==> config.mk <==
export PLATFORM = asap7
export DESIGN_NAME = alu_arbiter_flat
export DESIGN_NICKNAME = d
export VERILOG_FILES = /design/src/rtl/alu_pkg.sv /design/src/rtl/alu_arbiter_if.sv /design/src/rtl/alu_logic_unit.sv /design/src/rtl/alu_arbiter.sv /design/src/flat_wrapper.sv
export SDC_FILE = /design/constraint.sdc
export NUM_CORES = 1
export LEC_CHECK = 0
export BUFFER_PORTS_ARGS = -buffer_cell BUFx2_ASAP7_75t_R
export CORE_MARGIN = 1.5
export CORE_UTILIZATION = 41
export CORNER = BC
export DETAILED_ROUTE_END_ITERATION = 6
export RECOVER_POWER = 100
export SLEW_MARGIN = 20
export SYNTH_ARGS = -nofsm -noshare
export SYNTH_HDL_FRONTEND = slang
export SYNTH_HIERARCHICAL = 1
export SYNTH_MINIMUM_KEEP_SIZE = 0
export SYNTH_SLANG_ARGS = --single-unit
==> constraint.sdc <==
# times in ps, capacitances in fF
create_clock -name clk -period 525 [get_ports clk]
set_input_delay 78.75 -clock clk [delete_from_list [all_inputs] [get_ports clk]]
set_output_delay 78.75 -clock clk [all_outputs]
set_load 1 [all_outputs]
==> src/rtl/alu_pkg.sv <==
// Shared definitions for the two-requester ALU arbiter: default width, opcodes, FSM states.
package alu_pkg;

    localparam int DEFAULT_WIDTH = 4;

    localparam logic [2:0] OP_AND   = 3'b000;
    localparam logic [2:0] OP_OR    = 3'b001;
    localparam logic [2:0] OP_NOR   = 3'b010;
    localparam logic [2:0] OP_XOR   = 3'b011;
    localparam logic [2:0] OP_NAND  = 3'b100;
    localparam logic [2:0] OP_XNOR  = 3'b101;
    localparam logic [2:0] OP_NOT_A = 3'b110;
    localparam logic [2:0] OP_ADD   = 3'b111;

    typedef enum logic [1:0] {
        ST_IDLE = 2'd0,
        ST_EXEC = 2'd1,
        ST_RESP = 2'd2
    } state_e;

endpackage

==> src/rtl/alu_arbiter_if.sv <==
// Request/response bundle between two requesters, the arbiter and the response consumer.
interface alu_arbiter_if #(
    parameter int WIDTH = alu_pkg::DEFAULT_WIDTH
);
    logic             req0_valid;
    logic             req0_ready;
    logic [2:0]       req0_op;
    logic [WIDTH-1:0] req0_A;
    logic [WIDTH-1:0] req0_B;

    logic             req1_valid;
    logic             req1_ready;
    logic [2:0]       req1_op;
    logic [WIDTH-1:0] req1_A;
    logic [WIDTH-1:0] req1_B;

    logic             rsp_valid;
    logic             rsp_ready;
    logic             rsp_id;
    logic [WIDTH-1:0] rsp_result;

    modport master (
        output req0_valid, req0_op, req0_A, req0_B,
        output req1_valid, req1_op, req1_A, req1_B,
        output rsp_ready,
        input  req0_ready, req1_ready, rsp_valid, rsp_id, rsp_result
    );

    modport slave (
        input  req0_valid, req0_op, req0_A, req0_B,
        input  req1_valid, req1_op, req1_A, req1_B,
        input  rsp_ready,
        output req0_ready, req1_ready, rsp_valid, rsp_id, rsp_result
    );
endinterface

==> src/rtl/alu_logic_unit.sv <==
// Combinational logic/add unit shared by both requesters.
module alu_logic_unit
    import alu_pkg::*;
#(
    parameter int WIDTH = DEFAULT_WIDTH
) (
    input  logic [2:0]       i_op,
    input  logic [WIDTH-1:0] i_a,
    input  logic [WIDTH-1:0] i_b,
    output logic [WIDTH-1:0] o_result
);
    always_comb begin
        o_result = '0;
        case (i_op)
            OP_AND:   o_result = i_a & i_b;
            OP_OR:    o_result = i_a | i_b;
            OP_NOR:   o_result = ~(i_a | i_b);
            OP_XOR:   o_result = i_a ^ i_b;
            OP_NAND:  o_result = ~(i_a & i_b);
            OP_XNOR:  o_result = ~(i_a ^ i_b);
            OP_NOT_A: o_result = ~i_a;
            OP_ADD:   o_result = i_a + i_b;
            default:  o_result = '0;
        endcase
    end
endmodule

==> src/rtl/alu_arbiter.sv <==
// Round-robin arbiter feeding one shared ALU, one transaction in flight (IDLE -> EXEC -> RESP).
// Optional ALU_ARBITER_STATS_EN adds saturating per-requester grant counters.
module alu_arbiter
    import alu_pkg::*;
#(
    parameter int WIDTH = DEFAULT_WIDTH
) (
    input  logic         clk,
    input  logic         rst,
    alu_arbiter_if.slave bus
`ifdef ALU_ARBITER_STATS_EN
    ,
    output logic [7:0]   grant_cnt0,
    output logic [7:0]   grant_cnt1
`endif
);
    state_e           r_state;
    state_e           w_next_state;
    logic             r_ptr;
    logic             r_id;
    logic [2:0]       r_op;
    logic [WIDTH-1:0] r_a;
    logic [WIDTH-1:0] r_b;
    logic [WIDTH-1:0] r_result;
    logic [WIDTH-1:0] w_alu_result;
    logic             w_grant;
    logic             w_grant_id;

    alu_logic_unit #(.WIDTH(WIDTH)) u_alu (
        .i_op     (r_op),
        .i_a      (r_a),
        .i_b      (r_b),
        .o_result (w_alu_result)
    );

    // Readies are masked by rst so they drop the instant reset is asserted.
    always_comb begin
        w_next_state   = r_state;
        w_grant        = 1'b0;
        w_grant_id     = 1'b0;
        bus.req0_ready = 1'b0;
        bus.req1_ready = 1'b0;
        case (r_state)
            ST_IDLE: begin
                w_grant_id = (bus.req0_valid && bus.req1_valid) ? r_ptr : bus.req1_valid;
                w_grant    = (bus.req0_valid || bus.req1_valid) && !rst;
                if (w_grant) begin
                    w_next_state   = ST_EXEC;
                    bus.req0_ready = !w_grant_id;
                    bus.req1_ready = w_grant_id;
                end
            end
            ST_EXEC: w_next_state = ST_RESP;
            ST_RESP: if (bus.rsp_ready) w_next_state = ST_IDLE;
            default: w_next_state = ST_IDLE;
        endcase
    end

    always_ff @(posedge clk or posedge rst) begin
        if (rst) begin
            r_state  <= ST_IDLE;
            r_ptr    <= 1'b0;
            r_id     <= 1'b0;
            r_op     <= OP_AND;
            r_a      <= '0;
            r_b      <= '0;
            r_result <= '0;
        end else begin
            r_state <= w_next_state;
            if (w_grant) begin
                r_id <= w_grant_id;
                r_op <= w_grant_id ? bus.req1_op : bus.req0_op;
                r_a  <= w_grant_id ? bus.req1_A  : bus.req0_A;
                r_b  <= w_grant_id ? bus.req1_B  : bus.req0_B;
            end
            if (r_state == ST_EXEC)
                r_result <= w_alu_result;
            if (r_state == ST_RESP && bus.rsp_ready)
                r_ptr <= ~r_id;
        end
    end

    assign bus.rsp_valid  = (r_state == ST_RESP);
    assign bus.rsp_id     = r_id;
    assign bus.rsp_result = r_result;

`ifdef ALU_ARBITER_STATS_EN
    logic [7:0] r_grant_cnt0;
    logic [7:0] r_grant_cnt1;

    always_ff @(posedge clk or posedge rst) begin
        if (rst) begin
            r_grant_cnt0 <= 8'd0;
            r_grant_cnt1 <= 8'd0;
        end else if (w_grant) begin
            if (!w_grant_id && r_grant_cnt0 != 8'hFF) r_grant_cnt0 <= r_grant_cnt0 + 8'd1;
            if (w_grant_id && r_grant_cnt1 != 8'hFF)  r_grant_cnt1 <= r_grant_cnt1 + 8'd1;
        end
    end

    assign grant_cnt0 = r_grant_cnt0;
    assign grant_cnt1 = r_grant_cnt1;
`endif
endmodule

==> src/flat_wrapper.sv <==
// flat-port wrapper written by rule: the top's interface ports become plain ports
module alu_arbiter_flat import alu_pkg::*;
#(
    parameter int WIDTH = DEFAULT_WIDTH
)
  (clk, rst, bus_req0_valid, bus_req0_op, bus_req0_A, bus_req0_B, bus_req1_valid, bus_req1_op, bus_req1_A, bus_req1_B, bus_rsp_ready, bus_req0_ready, bus_req1_ready, bus_rsp_valid, bus_rsp_id, bus_rsp_result);
  alu_arbiter_if #(.WIDTH(WIDTH)) bus_i ();
  input  logic clk;
  input  logic rst;
  input wire logic [$bits(bus_i.req0_valid)-1:0] bus_req0_valid;
  input wire logic [$bits(bus_i.req0_op)-1:0] bus_req0_op;
  input wire logic [$bits(bus_i.req0_A)-1:0] bus_req0_A;
  input wire logic [$bits(bus_i.req0_B)-1:0] bus_req0_B;
  input wire logic [$bits(bus_i.req1_valid)-1:0] bus_req1_valid;
  input wire logic [$bits(bus_i.req1_op)-1:0] bus_req1_op;
  input wire logic [$bits(bus_i.req1_A)-1:0] bus_req1_A;
  input wire logic [$bits(bus_i.req1_B)-1:0] bus_req1_B;
  input wire logic [$bits(bus_i.rsp_ready)-1:0] bus_rsp_ready;
  output wire logic [$bits(bus_i.req0_ready)-1:0] bus_req0_ready;
  output wire logic [$bits(bus_i.req1_ready)-1:0] bus_req1_ready;
  output wire logic [$bits(bus_i.rsp_valid)-1:0] bus_rsp_valid;
  output wire logic [$bits(bus_i.rsp_id)-1:0] bus_rsp_id;
  output wire logic [$bits(bus_i.rsp_result)-1:0] bus_rsp_result;
  assign bus_i.req0_valid = bus_req0_valid;
  assign bus_i.req0_op = bus_req0_op;
  assign bus_i.req0_A = bus_req0_A;
  assign bus_i.req0_B = bus_req0_B;
  assign bus_i.req1_valid = bus_req1_valid;
  assign bus_i.req1_op = bus_req1_op;
  assign bus_i.req1_A = bus_req1_A;
  assign bus_i.req1_B = bus_req1_B;
  assign bus_i.rsp_ready = bus_rsp_ready;
  assign bus_req0_ready = bus_i.req0_ready;
  assign bus_req1_ready = bus_i.req1_ready;
  assign bus_rsp_valid = bus_i.rsp_valid;
  assign bus_rsp_id = bus_i.rsp_id;
  assign bus_rsp_result = bus_i.rsp_result;
  alu_arbiter #(.WIDTH(WIDTH)) u_core (.clk(clk), .rst(rst), .bus(bus_i));
endmodule
==> results by stage, run 1 <==
STA:
- The final worst-path setup slack is around 160 ps.
- The transition time at the pin with the least slew margin is approximately 110 ps.
- Setup repair after global routing left no endpoint under its margin.
- In the finished design, the share of the clock period the worst path needs comes to 69.9%.
- The final hold violation count was 0.
- For the finished layout, the period the worst path requires is 367 ps.
- Static timing analysis puts the maximum clock frequency at 2720 MHz.
- The worst hold slack across all endpoints is 39.0 ps.
- Setup violations remaining at the end of the flow were counted as 0.
- The clock arrives with 2.83 ps of skew.
- In this run the tightest slew margin relative to its limit is 67.2%.
- The number of slew-limit violations in the final report is 0.
- After routing, the total negative slack on setup checks comes to 0 ps.

Route:
- The average detailed-routed wire length per instance is 1.70 um.
- After detailed routing, the number of remaining DRC violations is 0.
- The detailed router placed ~1900 vias in this run.
- Dividing the detail-routed via count by the number of cells gives 6.61.
- The count of nets left with antenna violations once routing finished came out at 0.
- For this block, the routed nets add up to 481 um of wire.
- In this run, the number of DRC markers left after iteration 0 of detailed routing was 67.
- The count of TritonRoute iterations in the first routing pass is 2.

Floorplan:
- The die width is about 11 um.
- The number of standard-cell rows in the floorplan is 28.
- Measured along the y axis, the die boundary spans ~11 um.
- The total core area is between 50 and 60 um^2.
- The die covers between 100 and 150 um^2.
- Pin placement for this block handled 35 I/O pins.
- The initial cell density of the core is a little over two fifths.

Critical path:
- The signal on the critical path passes through OA211x2, NAND2x1, INVx1, OA21x2, BUFx2.
- The critical-path cell with the highest stage delay is DFFASRHQNx1_ASAP7_75t_R.
- The worst setup path is launched from a register.
- Grouping stages by cell kind, the critical path spends the most delay in flip-flops.
- Together, buffers and inverters on the worst path number 2.
- The signal arrival time at the worst endpoint is between 200 and 300 ps.
- The required time of the worst setup path is between 400 and 500 ps.
- In this run the worst path has a maximum fanout of 20.
- The delay of the slowest critical-path stage is ~83 ps.
- The critical path class is reg2out.
- The critical path capture point type is a primary output.

Place:
- After detailed placement, the total cell area comes to 28.9 um^2.
- The post-placement cell count is between 200 and 300.
- The HPWL after detailed placement is a little under 400 um.
- The worst slack after detailed placement is between 200 and 250 ps.
- The count of input and output buffers is 34.
- The final estimated routing congestion in global placement is roughly 0.52.

Final layout:
- The final cell area excluding filler cells is 29.0 um^2.
- The number of standard cells in the final layout excluding fillers is 283.
- Once layout is complete, the utilization of the core stands at about half.
- The repair_antennas step left the layout with diodes totalling 0.
- The area of the multi-input gates is 15.1 um^2.
- The layout overhead on the synthesized area is 13.1%.
- After filler insertion, the fill cell instance count of the layout stands at about 330.
- The post-route netlist has ~38% of its cells at a drive strength greater than 1.
- The total number of nets in the final design is around 260.
- The sequential cell area is just over 7 um^2.

Logic synthesis:
- Synthesis handed over a netlist of 188 instances.
- The synthesized design spends more area on one cell type than any other, namely DFFASRHQNx1_ASAP7_75t_R.
- In this run the mean area of a mapped cell was between 0.1 and 0.15 um^2.
- The sequential cell area fraction in the yosys report is about 28%.
- The cell area after synthesis is approximately 26 um^2.
- In the synthesized netlist, the cells that appear most often are INVx1_ASAP7_75t_R, OA31x2_ASAP7_75t_R, AO21x1_ASAP7_75t_R, DFFASRHQNx1_ASAP7_75t_R.
- Synthesis instantiated 33 different standard cells from the library.
- The number of synthesized register bits is 19.
- During synthesis, Yosys emitted a total of 34 warnings.
- The cell with the most instances after synthesis is INVx1_ASAP7_75t_R.
- Of all flip-flops after synthesis, the portion carrying an async set or reset was 100%.
- The most used flip-flop cell after synthesis is DFFASRHQNx1_ASAP7_75t_R.
- The area share of the leading cell type in the synthesized netlist is roughly 28%.
- Yosys attributes the largest share of cell area to DFFASRHQNx1_ASAP7_75t_R, OA31x2_ASAP7_75t_R, AO21x1_ASAP7_75t_R.

Power:
- Summing internal, switching and leakage power gives about 440 uW.
- The internal power of the cells totals approximately 250 uW.
- The ratio of total power to cell area is 15000 mW/mm^2.
- The analysis attributes to cell leakage a power of 12.7 nW.
- The clock network accounts for 6.3% of the total power.
- For this design the total switching power over the nets is between 150 and 200 uW.
- The maximum resistive drop on vdd is just over 2 mV.
- Net switching is a little over two fifths of the power.
- Per report_power, the combinational group accounts for 69.0% of the total.
- Sequential cells account for roughly 25% of the total power.

Clock network:
- At the later pin of the worst-skew pair, clock insertion delay measures ~34 ps.
- The setup fix buffers added after clock tree synthesis is 0.
- The root buffer selected by CTS is BUFx2_ASAP7_75t_R.
- The number of buffers created by CTS is 3.
- The total number of H-tree levels is 1.
- The CTS tree is done.
- No sink is reached through more buffers than the 2 on the longest clock path.
- The post-CTS clock slew at the launch and capture registers of the worst setup and hold paths is 26 ps.
- The number of sinks handled by clock tree synthesis is 19.
- The number of hold buffers added after CTS was 0.
- In this run, post-CTS repair resized a total of 0 instances.

GRT:
- The overall global routing resource usage is around 5%.
- The first-pass GRT wire length is between 700 and 800 um.
- The via count of the first global-routing pass is about 1700.
- Entering global routing, the biggest net connects 32 pins.
- Summed over all layers, the global routing overflow is 0.

Status:
- The run finished with clean final reports.

Job:
- The number of violations of the max-capacitance limit is 0.

Hold path:
- The type of the worst min-delay path is reg2reg.
==> cell families (layout without fill, tap and decap cells) <==
logic type / Yosys count / count (layout) / share of synthesized area, %
DFF: 19 / 19 / 28.1
buffers and inverters: 49 / 70 / 12.3
adders and majority gates: 2 / 2 / 1.31
other: 1 / 19 / 0.170
xor gates and xnor gates: 2 / 2 / 1.25
and+or+nand+nor: 43 / 43 / 17.0
AOI/OAI and AO/OA: 72 / 72 / 39.9
==> sequential cells by signal, summed over array words and instances, names as in the netlist <==
register and flops:
u_core/r_state 2, u_core/r_b 4, u_core/r_ptr 1, u_core/bus.rsp_id 1
u_core/r_a 4, u_core/r_op 3, u_core/bus.rsp_result 4
==> metal layers <==
metal / wire length, um / GRT usage, % / share of wire, %
M6: 0 / 0 / 0
M3: 211 / 8.38 / 44
M5: 11 / 1.54 / 2.3
M4: 57 / 2.93 / 12
M7: 0 / 0 / 0
M2: 200 / 11.3 / 42
==> placed cells by master (no fill, tap or decap) <==
cell type / count
OA211x2_ASAP7_75t_R: 3
OA21x2_ASAP7_75t_R: 11
INVx2_ASAP7_75t_R: 1
TIEHIx1_ASAP7_75t_R: 19
OR3x1_ASAP7_75t_R: 6
FAx1_ASAP7_75t_R: 1
AO221x1_ASAP7_75t_R: 2
NOR2x1_ASAP7_75t_R: 6
OR4x1_ASAP7_75t_R: 2
MAJx2_ASAP7_75t_R: 1
OR2x2_ASAP7_75t_R: 1
BUFx2_ASAP7_75t_R: 38
AO21x1_ASAP7_75t_R: 19
AO22x1_ASAP7_75t_R: 2
NOR3x1_ASAP7_75t_R: 1
AND5x1_ASAP7_75t_R: 11
AND3x1_ASAP7_75t_R: 3
AOI211x1_ASAP7_75t_R: 2
OAI21x1_ASAP7_75t_R: 5
AND2x2_ASAP7_75t_R: 5
AO32x1_ASAP7_75t_R: 3
AO31x2_ASAP7_75t_R: 1
OA31x2_ASAP7_75t_R: 22
INVx1_ASAP7_75t_R: 30
NAND2x1_ASAP7_75t_R: 4
DFFASRHQNx1_ASAP7_75t_R: 19
XOR2x2_ASAP7_75t_R: 2
INVx4_ASAP7_75t_R: 1
AND4x1_ASAP7_75t_R: 4
AOI21x1_ASAP7_75t_R: 2
==> final cells by class <==
type                    instances  area share [%]
multi-input cells             119            52.2
flip-flops and latches         19            24.8
repair buffers                 35            8.79
well taps                      56            5.62
inverters                      31            4.72
tie cells                      19            2.86
clock buffers                   3           0.753
clock inverters                 1           0.301
==> power by group through the flow <==
stage	sequential, mW	combinational (mW)	clock [mW]
6_report	0.108	0.301	0.0274
5_1_grt	0.109	0.315	0.0297
4_1_cts	0.108	0.304	0.0281
3_5_place_dp	0.110	0.303	0
3_3_place_gp	0.110	0.303	0
2_1_floorplan	0.105	0.295	0
==> final timing paths <==
check	from	to	slack, ps	depth (start not counted)
min in group asynchronous	rst	u_core/bus.rsp_id	68	3
max in group asynchronous	rst	u_core/r_a[0]	429	3
worst min-delay path	u_core/bus.rsp_id	u_core/bus.rsp_id	39	1
worst min register to register	u_core/bus.rsp_id	u_core/bus.rsp_id	39	1
worst max register to register	u_core/r_b[0]	u_core/bus.rsp_result[1]	276	9
worst max-delay path	u_core/r_state[0]	bus_req0_ready	158	5
Note: power is estimated with default switching activity, not from simulation.
==> run 2, diff against run 1 <==
PLACE_DENSITY = 0.65   (was unset)
clock period = 320 ps   (was 525 ps; I/O delays follow)
==> run 2 against run 1 <==
Highest routed layer unchanged. Critical endpoint unchanged. Count of clock-buffer cells in the layout unchanged. Hold slack worse by 10 ps. Largest power group unchanged. Clock skew up 1.9 ps. Via count decreased by 1.7%. Worst setup slack worse by 110 ps. Global-route usage is 0.11 points lower. Combinational power rose by 67%. Non-clock buffer count up 2.
==> results by stage, run 2 (synthesized netlist as in run 1, its figures left out) <==
Status:
- The run finished with clean final reports.

STA:
- The final critical path takes up 86.2% of the cycle.
- The top achievable clock speed is roughly 3600 MHz.
- Headroom to the max-slew limit came out at between 60 and 70%.
- The worst hold slack across all endpoints is about 29 ps.
- The final setup TNS is 0 ps.
- The transition time at the pin with the least slew margin is between 100 and 150 ps.
- The number of slew-limit violations in the final report is 0.
- The final hold violation count is 0.
- Setup repair after global routing left no endpoint under its margin.
- For the final database, setup skew stands at 4.70 ps.
- The worst path needs around 280 ps of the cycle, external delays included.
- Setup violations remaining at the end of the flow were counted as 0.

GRT:
- The maximum number of pins on one net before global-route repair is 31.
- Global routing finished with a remaining overflow of 0.
- The first-pass GRT wire length is 771 um.
- The via count of the first global-routing pass was 1719.
- The overall global routing resource usage is roughly 4.8%.

Critical path:
- The signal arrival time at the worst endpoint is approximately 230 ps.
- The highest fanout seen on the critical path is 12.
- The endpoint of the worst-slack reg-to-reg timing path is u_core/bus.rsp_result[1].
- The worst setup path is captured at a primary output.
- The element type at the critical path start is a register.
- The critical path class is reg2out.
- The setup slack of the worst register-to-register path is about 79 ps.
- The beginning of the critical path is u_core/r_state[1].
- The number of cells on the worst reg-to-reg path is 9.
- The required time of the worst setup path is ~270 ps.
- The startpoint identified for the worst register-to-register timing path is u_core/r_b[0].

Clock network:
- The setup fix buffers added after clock tree synthesis is 0.
- The quantity of hold-fixing buffers added after cts is 0.
- The post-CTS resize count is 0.
- After clock tree synthesis, the clock-pin slew on the worst setup and hold paths is between 20 and 30 ps.
- The number of buffers created by CTS is 3.
- The root buffer selected by CTS is BUFx2_ASAP7_75t_R.
- The total number of H-tree levels is 1.
- The number of sinks handled by clock tree synthesis is 19.
- The CTS tree is done.
- Counting along the longest clock path gives a buffer depth of 2.
- Clock latency on the worst-skew pair, taken at its later pin, is 36 ps.

Floorplan:
- The floorplan step set the die width to roughly 11 um.
- Pin placement for this block handled 35 I/O pins.
- The full die area is roughly 120 um^2.
- The die is approximately 11 um tall.
- The initial cell density of the core is between 40% and 50%.
- The number of standard-cell rows in the floorplan is 28.
- The core region is roughly 60 um^2.

Power:
- The static leakage is approximately 13 nW.
- The part of the power in the clock network is approximately 6.3%.
- In this run switching power makes up between 40% and 50% of total power.
- In this run the power spent charging and discharging nets is between 300 and 400 uW.
- The ratio of total power to cell area is 24500 mW/mm^2.
- Cell internal power was estimated by the tool at ~410 uW.
- The maximum resistive drop on vdd is about 3.5 mV.
- The sequential cell fraction of total power is a little under a quarter.
- The total power consumption of the routed design is about 700 uW.
- The fraction of power consumed by combinational cells is between 70% and 80%.

Final layout:
- The layout overhead on the synthesized area is 13.7%.
- The post-route netlist has between 30% and 40% of its cells at a drive strength greater than 1.
- In the layout the commonest cells are BUFx2_ASAP7_75t_R, INVx1_ASAP7_75t_R, OA31x2_ASAP7_75t_R.
- After the last flow step, the layout net total stands at between 200 and 300.
- Cells fill around 50% of the core in the end.
- After the flow finishes, the layout carries non-filler instances totaling between 200 and 300.
- 0 antenna diodes ended up in the layout.
- The number of filler cells placed in the layout is roughly 320.
- Leaving out fill and tap cells, the most frequent cell in the layout is BUFx2_ASAP7_75t_R.

Hold path:
- The hold path startpoint is bus_rsp_ready.
- The type of the worst min-delay path is in2reg.
- The worst hold path was traced through 3 stages.
- The end point of the most critical hold path is u_core/r_state[1].

Route:
- In the detailed route, the total length drawn on M3 is approximately 220 um.
- The total detailed-routing wirelength is roughly 470 um.
- The detail route stage leaves a number of antenna-violating nets equal to 0.
- The first detailed-routing pass ran for 3 iterations.
- The M2 wire length is between 150 and 200 um.
- The total via count in the routed design is around 1800.
- The average detailed-routed wire length per instance is ~1.7 um.
- The number of design rule violations left after detail routing is 0.
- In the detailed route, the total length drawn on M4 is ~50 um.
- For this block, the initial DRC count from the detailed router was 29.
- The per-cell via count in the routed design is ~6.4.

Place:
- Including well taps, the total number of placed cells is between 200 and 300.
- The count of buffers added on input and output ports is 34.
- The final estimated routing congestion in global placement is 0.521.
- Summed over all nets, the half-perimeter wirelength after detailed placement is roughly 380 um.

Job:
- Across the run, the number of max-cap violations was 0.
-- run 2: changes by cell type in the layout (fill, tap and decap cells not counted), sizes merged --
| cell | delta |
|---|---|
| BUF | +2 |
-- run 2: worst max path at each step --
stage / to / slack (ps) / cells past startpoint
after global routing: bus_req0_ready / 34 / 5
after detailed placement: u_core/bus.rsp_result[1] / 81 / 9
final: bus_req0_ready / 44 / 5
after CTS: bus_req0_ready / 62 / 5
after global placement: bus_req0_ready / 84 / 6
after floorplan: u_core/bus.rsp_result[1] / 99 / 10
-- run 2: per-layer routing --
| metal | vias up | part of all wire, % | track usage (%) |
|---|---|---|---|
| M1 | 742 | - | - |
| M5 | 0 | 2.8 | 1.54 |
| M3 | 76 | 47 | 9.22 |
| M4 | 16 | 11 | 2.79 |
| M7 | - | 0 | 0 |
| M6 | 0 | 0 | 0 |
| M2 | 1004 | 40 | 9.86 |
-- run 2: metrics by stage --
stage | instance area, um^2 | setup WS (ps)
3_3_place_gp | 29.0 | 83.7
4_1_cts | 29.3 | 62.5
3_5_place_dp | 29.0 | 80.7
6_report | 29.2 | 44.3
2_1_floorplan | 26.5 | 99.2
5_1_grt | 29.2 | 34.5
-- run 2: power by group through the flow --
stage | Sequential [mW] | Combinational, mW | Clock [mW]
detailed placement | 0.172 | 0.506 | 0
finish | 0.168 | 0.503 | 0.0453
CTS | 0.168 | 0.507 | 0.0463
global placement | 0.171 | 0.504 | 0
floorplan | 0.172 | 0.484 | 0
global route | 0.170 | 0.524 | 0.0488
-- run 2: layout make-up --
class / instances / area, um^2 / share of cell area [%]
tie cells: 19 / 0.831 / 2.85
repair buffers: 37 / 2.71 / 9.29
multi-input cells: 119 / 15.1 / 51.9
well taps: 56 / 1.63 / 5.59
inverters: 31 / 1.37 / 4.69
clock buffers: 3 / 0.219 / 0.749
clock inverters: 1 / 0.0875 / 0.300
flip-flops and latches: 19 / 7.20 / 24.7
-- run 2: critical path: stages, from the launching register on --
cell,delay [ps]
DFFASRHQNx1_ASAP7_75t_R,47
OA211x2_ASAP7_75t_R,42
NAND2x1_ASAP7_75t_R,47
INVx1_ASAP7_75t_R,23
OA21x2_ASAP7_75t_R,18
BUFx2_ASAP7_75t_R,14
==> run 3, diff against run 2 <==
--- a/config.mk
+++ b/config.mk
@@ -14,2 +14,3 @@
 export RECOVER_POWER = 100
+export SKIP_LAST_GASP = 1
 export SLEW_MARGIN = 20
==> constraint.sdc (replaced) <==
# times in ps, capacitances in fF
create_clock -name clk -period 320 [get_ports clk]
set_input_delay 32 -clock clk [delete_from_list [all_inputs] [get_ports clk]]
set_output_delay 32 -clock clk [all_outputs]
set_load 1 [all_outputs]
==> run 3 against run 2 <==
Hold slack got worse by 15 ps. Non-clock buffer count unchanged. Register-to-register slack improved by 3 ps. Sequential power is essentially flat. Cell count did not move. Critical path depth is the same. Core utilization rose by 0.24 points. Critical endpoint unchanged. Largest cell class unchanged. Largest power group unchanged. Highest routed layer unchanged.
==> results by stage, run 3 (synthesized netlist as in run 1, its figures left out) <==
Power:
- Summed over all cells, the static leakage comes to 13.0 nW.
- The maximum resistive drop on vdd is about 4.4 mV.
- Overall power consumption after layout is estimated at about 730 uW.
- The ratio of total power to cell area is 24900 mW/mm^2.

GRT:
- The first-pass GRT wire length is around 780 um.
- The maximum number of pins on one net before global-route repair is 31.
- The overall global routing resource usage is between 4 and 5%.
- The total overflow left after global routing is 0.
- The via count of the first global-routing pass was around 1800.

STA:
- The tightest slew margin relative to the limit is between 60 and 70%.
- At the pin with the least slew margin, the transition time is ~100 ps.
- The final critical path takes up around 81% of the cycle.
- Based on the critical path, the design can be clocked at up to ~3900 MHz.
- The number of slew-limit violations in the final report is 0.
- After routing, the total negative slack on setup checks comes to 0 ps.
- The total of endpoints with negative setup slack in the final report is 0.
- The clock tree skew after final layout is around 4.3 ps.
- Setup repair after global routing left no endpoint under its margin.
- The final hold violation count is 0.
- The shortest clock period the worst path allows after layout is between 200 and 300 ps.
- The final worst-path setup slack is a little over 60 ps.

Final layout:
- The number of standard cells in the final layout excluding fillers is ~290.
- The final cell area excluding filler cells is 29.3 um^2.
- The ratio of cells with drive above 1 in the final layout is 38.4%.
- The total inserted antenna cells is 0.
- At the end of the flow, the number of nets in the layout was about 260.
- The sequential cell area is 7.20 um^2.
- The number of filler cells placed in the layout is between 300 and 400.
- The layout overhead on the synthesized area is 14.3%.
- The commonest non-fill, non-tap cell in the layout is BUFx2_ASAP7_75t_R.
- The area of the multi-input gates is roughly 15 um^2.
- The library cells used most frequently in the layout, excluding fill and tap cells, are BUFx2_ASAP7_75t_R, INVx1_ASAP7_75t_R, OA31x2_ASAP7_75t_R.

Clock network:
- In this run the number of H-tree levels came out at 1.
- The setup fix buffers added after clock tree synthesis is 0.
- The number of buffers created by CTS is 3.
- CTS saw 19 sinks.
- The post-CTS clock slew at the launch and capture registers of the worst setup and hold paths is 27 ps.
- The latest clock arrival within the worst-skew pair is ~35 ps.
- In this run the deepest clock path goes through 2 buffers.
- The CTS tree is done.
- The quantity of hold-fixing buffers added after cts is 0.
- The tree is rooted in a BUFx2_ASAP7_75t_R.
- The number of gates resized after CTS was 0.

Route:
- The sum of M3 wire segment lengths after detailed routing is between 200 and 250 um.
- Using the TritonRoute via totals, the vias-per-cell ratio works out to 6.47.
- The M2 wire length is approximately 180 um.
- The count of nets left with antenna violations once routing finished came out at 0.
- After detailed routing, the total wire length is 467 um.
- In this run, the number of DRC markers left after iteration 0 of detailed routing was 56.
- The routed length on M4 is between 50 and 60 um.
- Across all layers, the routed design uses 1843 vias.
- For this run, design rule violations remaining after detail routing come to 0.
- The count of TritonRoute iterations in the first routing pass is 3.
- The average detailed-routed wire length per instance is 1.64 um.

Critical path:
- Traced cell by cell, the critical path runs through OA211x2, NAND2x1, INVx1, OA21x2, BUFx2.
- The worst register-to-register path has a depth of 9.
- The critical path class is reg2out.
- The delay of the slowest critical-path stage is between 40 and 50 ps.
- Data arrives at the worst endpoint at 227 ps.
- The cell class contributing the biggest share of worst-path delay is compound AO/OA/AOI/OAI gates.
- The critical path capture point type is a primary output.
- The total stage count of the critical path is 5.
- Along the worst path, the maximum fanout reaches 12.
- The element type at the critical path start is a register.
- The critical-path cell with the highest stage delay is NAND2x1_ASAP7_75t_R.
- The buffering stage count on the worst path with inverters included is 2.
- The required time of the worst setup path is between 200 and 300 ps.

Floorplan:
- The boundary pin count is 35.
- The y dimension of the die is about 11 um.
- Once the floorplan was initialized, standard cells occupied 43.1% of the core.
- The core region is between 50 and 60 um^2.
- From left edge to right edge, the die measures between 10 and 15 um.
- The initialized floorplan defines 28 standard-cell rows.
- The full die area is between 100 and 150 um^2.

Place:
- The final estimated routing congestion in global placement is roughly 0.53.
- Summed over all nets, the half-perimeter wirelength after detailed placement is approximately 370 um.
- The worst slack after detailed placement is just over 80 ps.
- Port buffering added 34 buffers.
- The post-placement cell count is roughly 280.
- After detailed placement, the total cell area comes to 29.0 um^2.

Job:
- Max-cap violations in this run came to 0.

Hold path:
- Counting instances, the worst hold path has a depth of 3.
- The min-delay analysis places its worst path in the category in2reg.

Status:
- The flow ran to the end, and the final reports show no timing, DRC or antenna violations.
run 3: power breakdown:
| part | total [mW] | switching, mW | internal, mW |
|---|---|---|---|
| registers | 0.168 | 0.0153 | 0.152 |
| logic | 0.501 | 0.260 | 0.242 |
| clock network | 0.0628 | 0.0291 | 0.0338 |
| total | 0.732 | 0.304 | 0.428 |
run 3: path summary, 6_finish.rpt:
path	slack (ps)	start	endpoint
max	61	u_core/r_state[0]	bus_req0_ready
min	14	bus_rsp_ready	u_core/r_state[1]
max reg2reg	83	u_core/r_b[0]	u_core/bus.rsp_result[1]
min reg2reg	39	u_core/bus.rsp_id	u_core/bus.rsp_id
max in group asynchronous	269	rst	u_core/r_b[0]
min in group asynchronous	27	rst	u_core/r_state[0]
run 3: final cells by class:
cell class                 count  share of cell area [%]
multi-input combinational    119                    51.6
sequential                    19                    24.5
timing repair buffer          37                    9.24
tap                           56                    5.56
inverter                      31                    4.67
tie                           19                    2.83
clock buffer                   4                    1.54
run 3: routing by layer:
metal  track usage (%)  part of all wire [%]  vias to the layer above
M1                   -                     -                      742
M2                9.63                    38                     1004
M3                9.44                    49                       86
M4                2.63                    12                       11
M5                1.30                   1.7                        0
M6                   0                     0                        0
M7                   0                     0                        -
run 3: metrics by stage:
stage	utilization [%]	hold slack, ps
2_1_floorplan	-	37.0
3_3_place_gp	48.7	38.2
3_5_place_dp	48.7	38.8
4_1_cts	49.5	12.7
5_1_grt	49.2	13.9
6_report	49.2	13.8
run 3: worst reg2reg max path, stage by stage, from the launching register on:
cell                     delay, ps
DFFASRHQNx1_ASAP7_75t_R         41
INVx1_ASAP7_75t_R               29
AND2x2_ASAP7_75t_R              27
FAx1_ASAP7_75t_R                41
INVx1_ASAP7_75t_R                8
AO32x1_ASAP7_75t_R              23
AO21x1_ASAP7_75t_R              15
OR3x1_ASAP7_75t_R               20
OR3x1_ASAP7_75t_R               21
OA21x2_ASAP7_75t_R              13
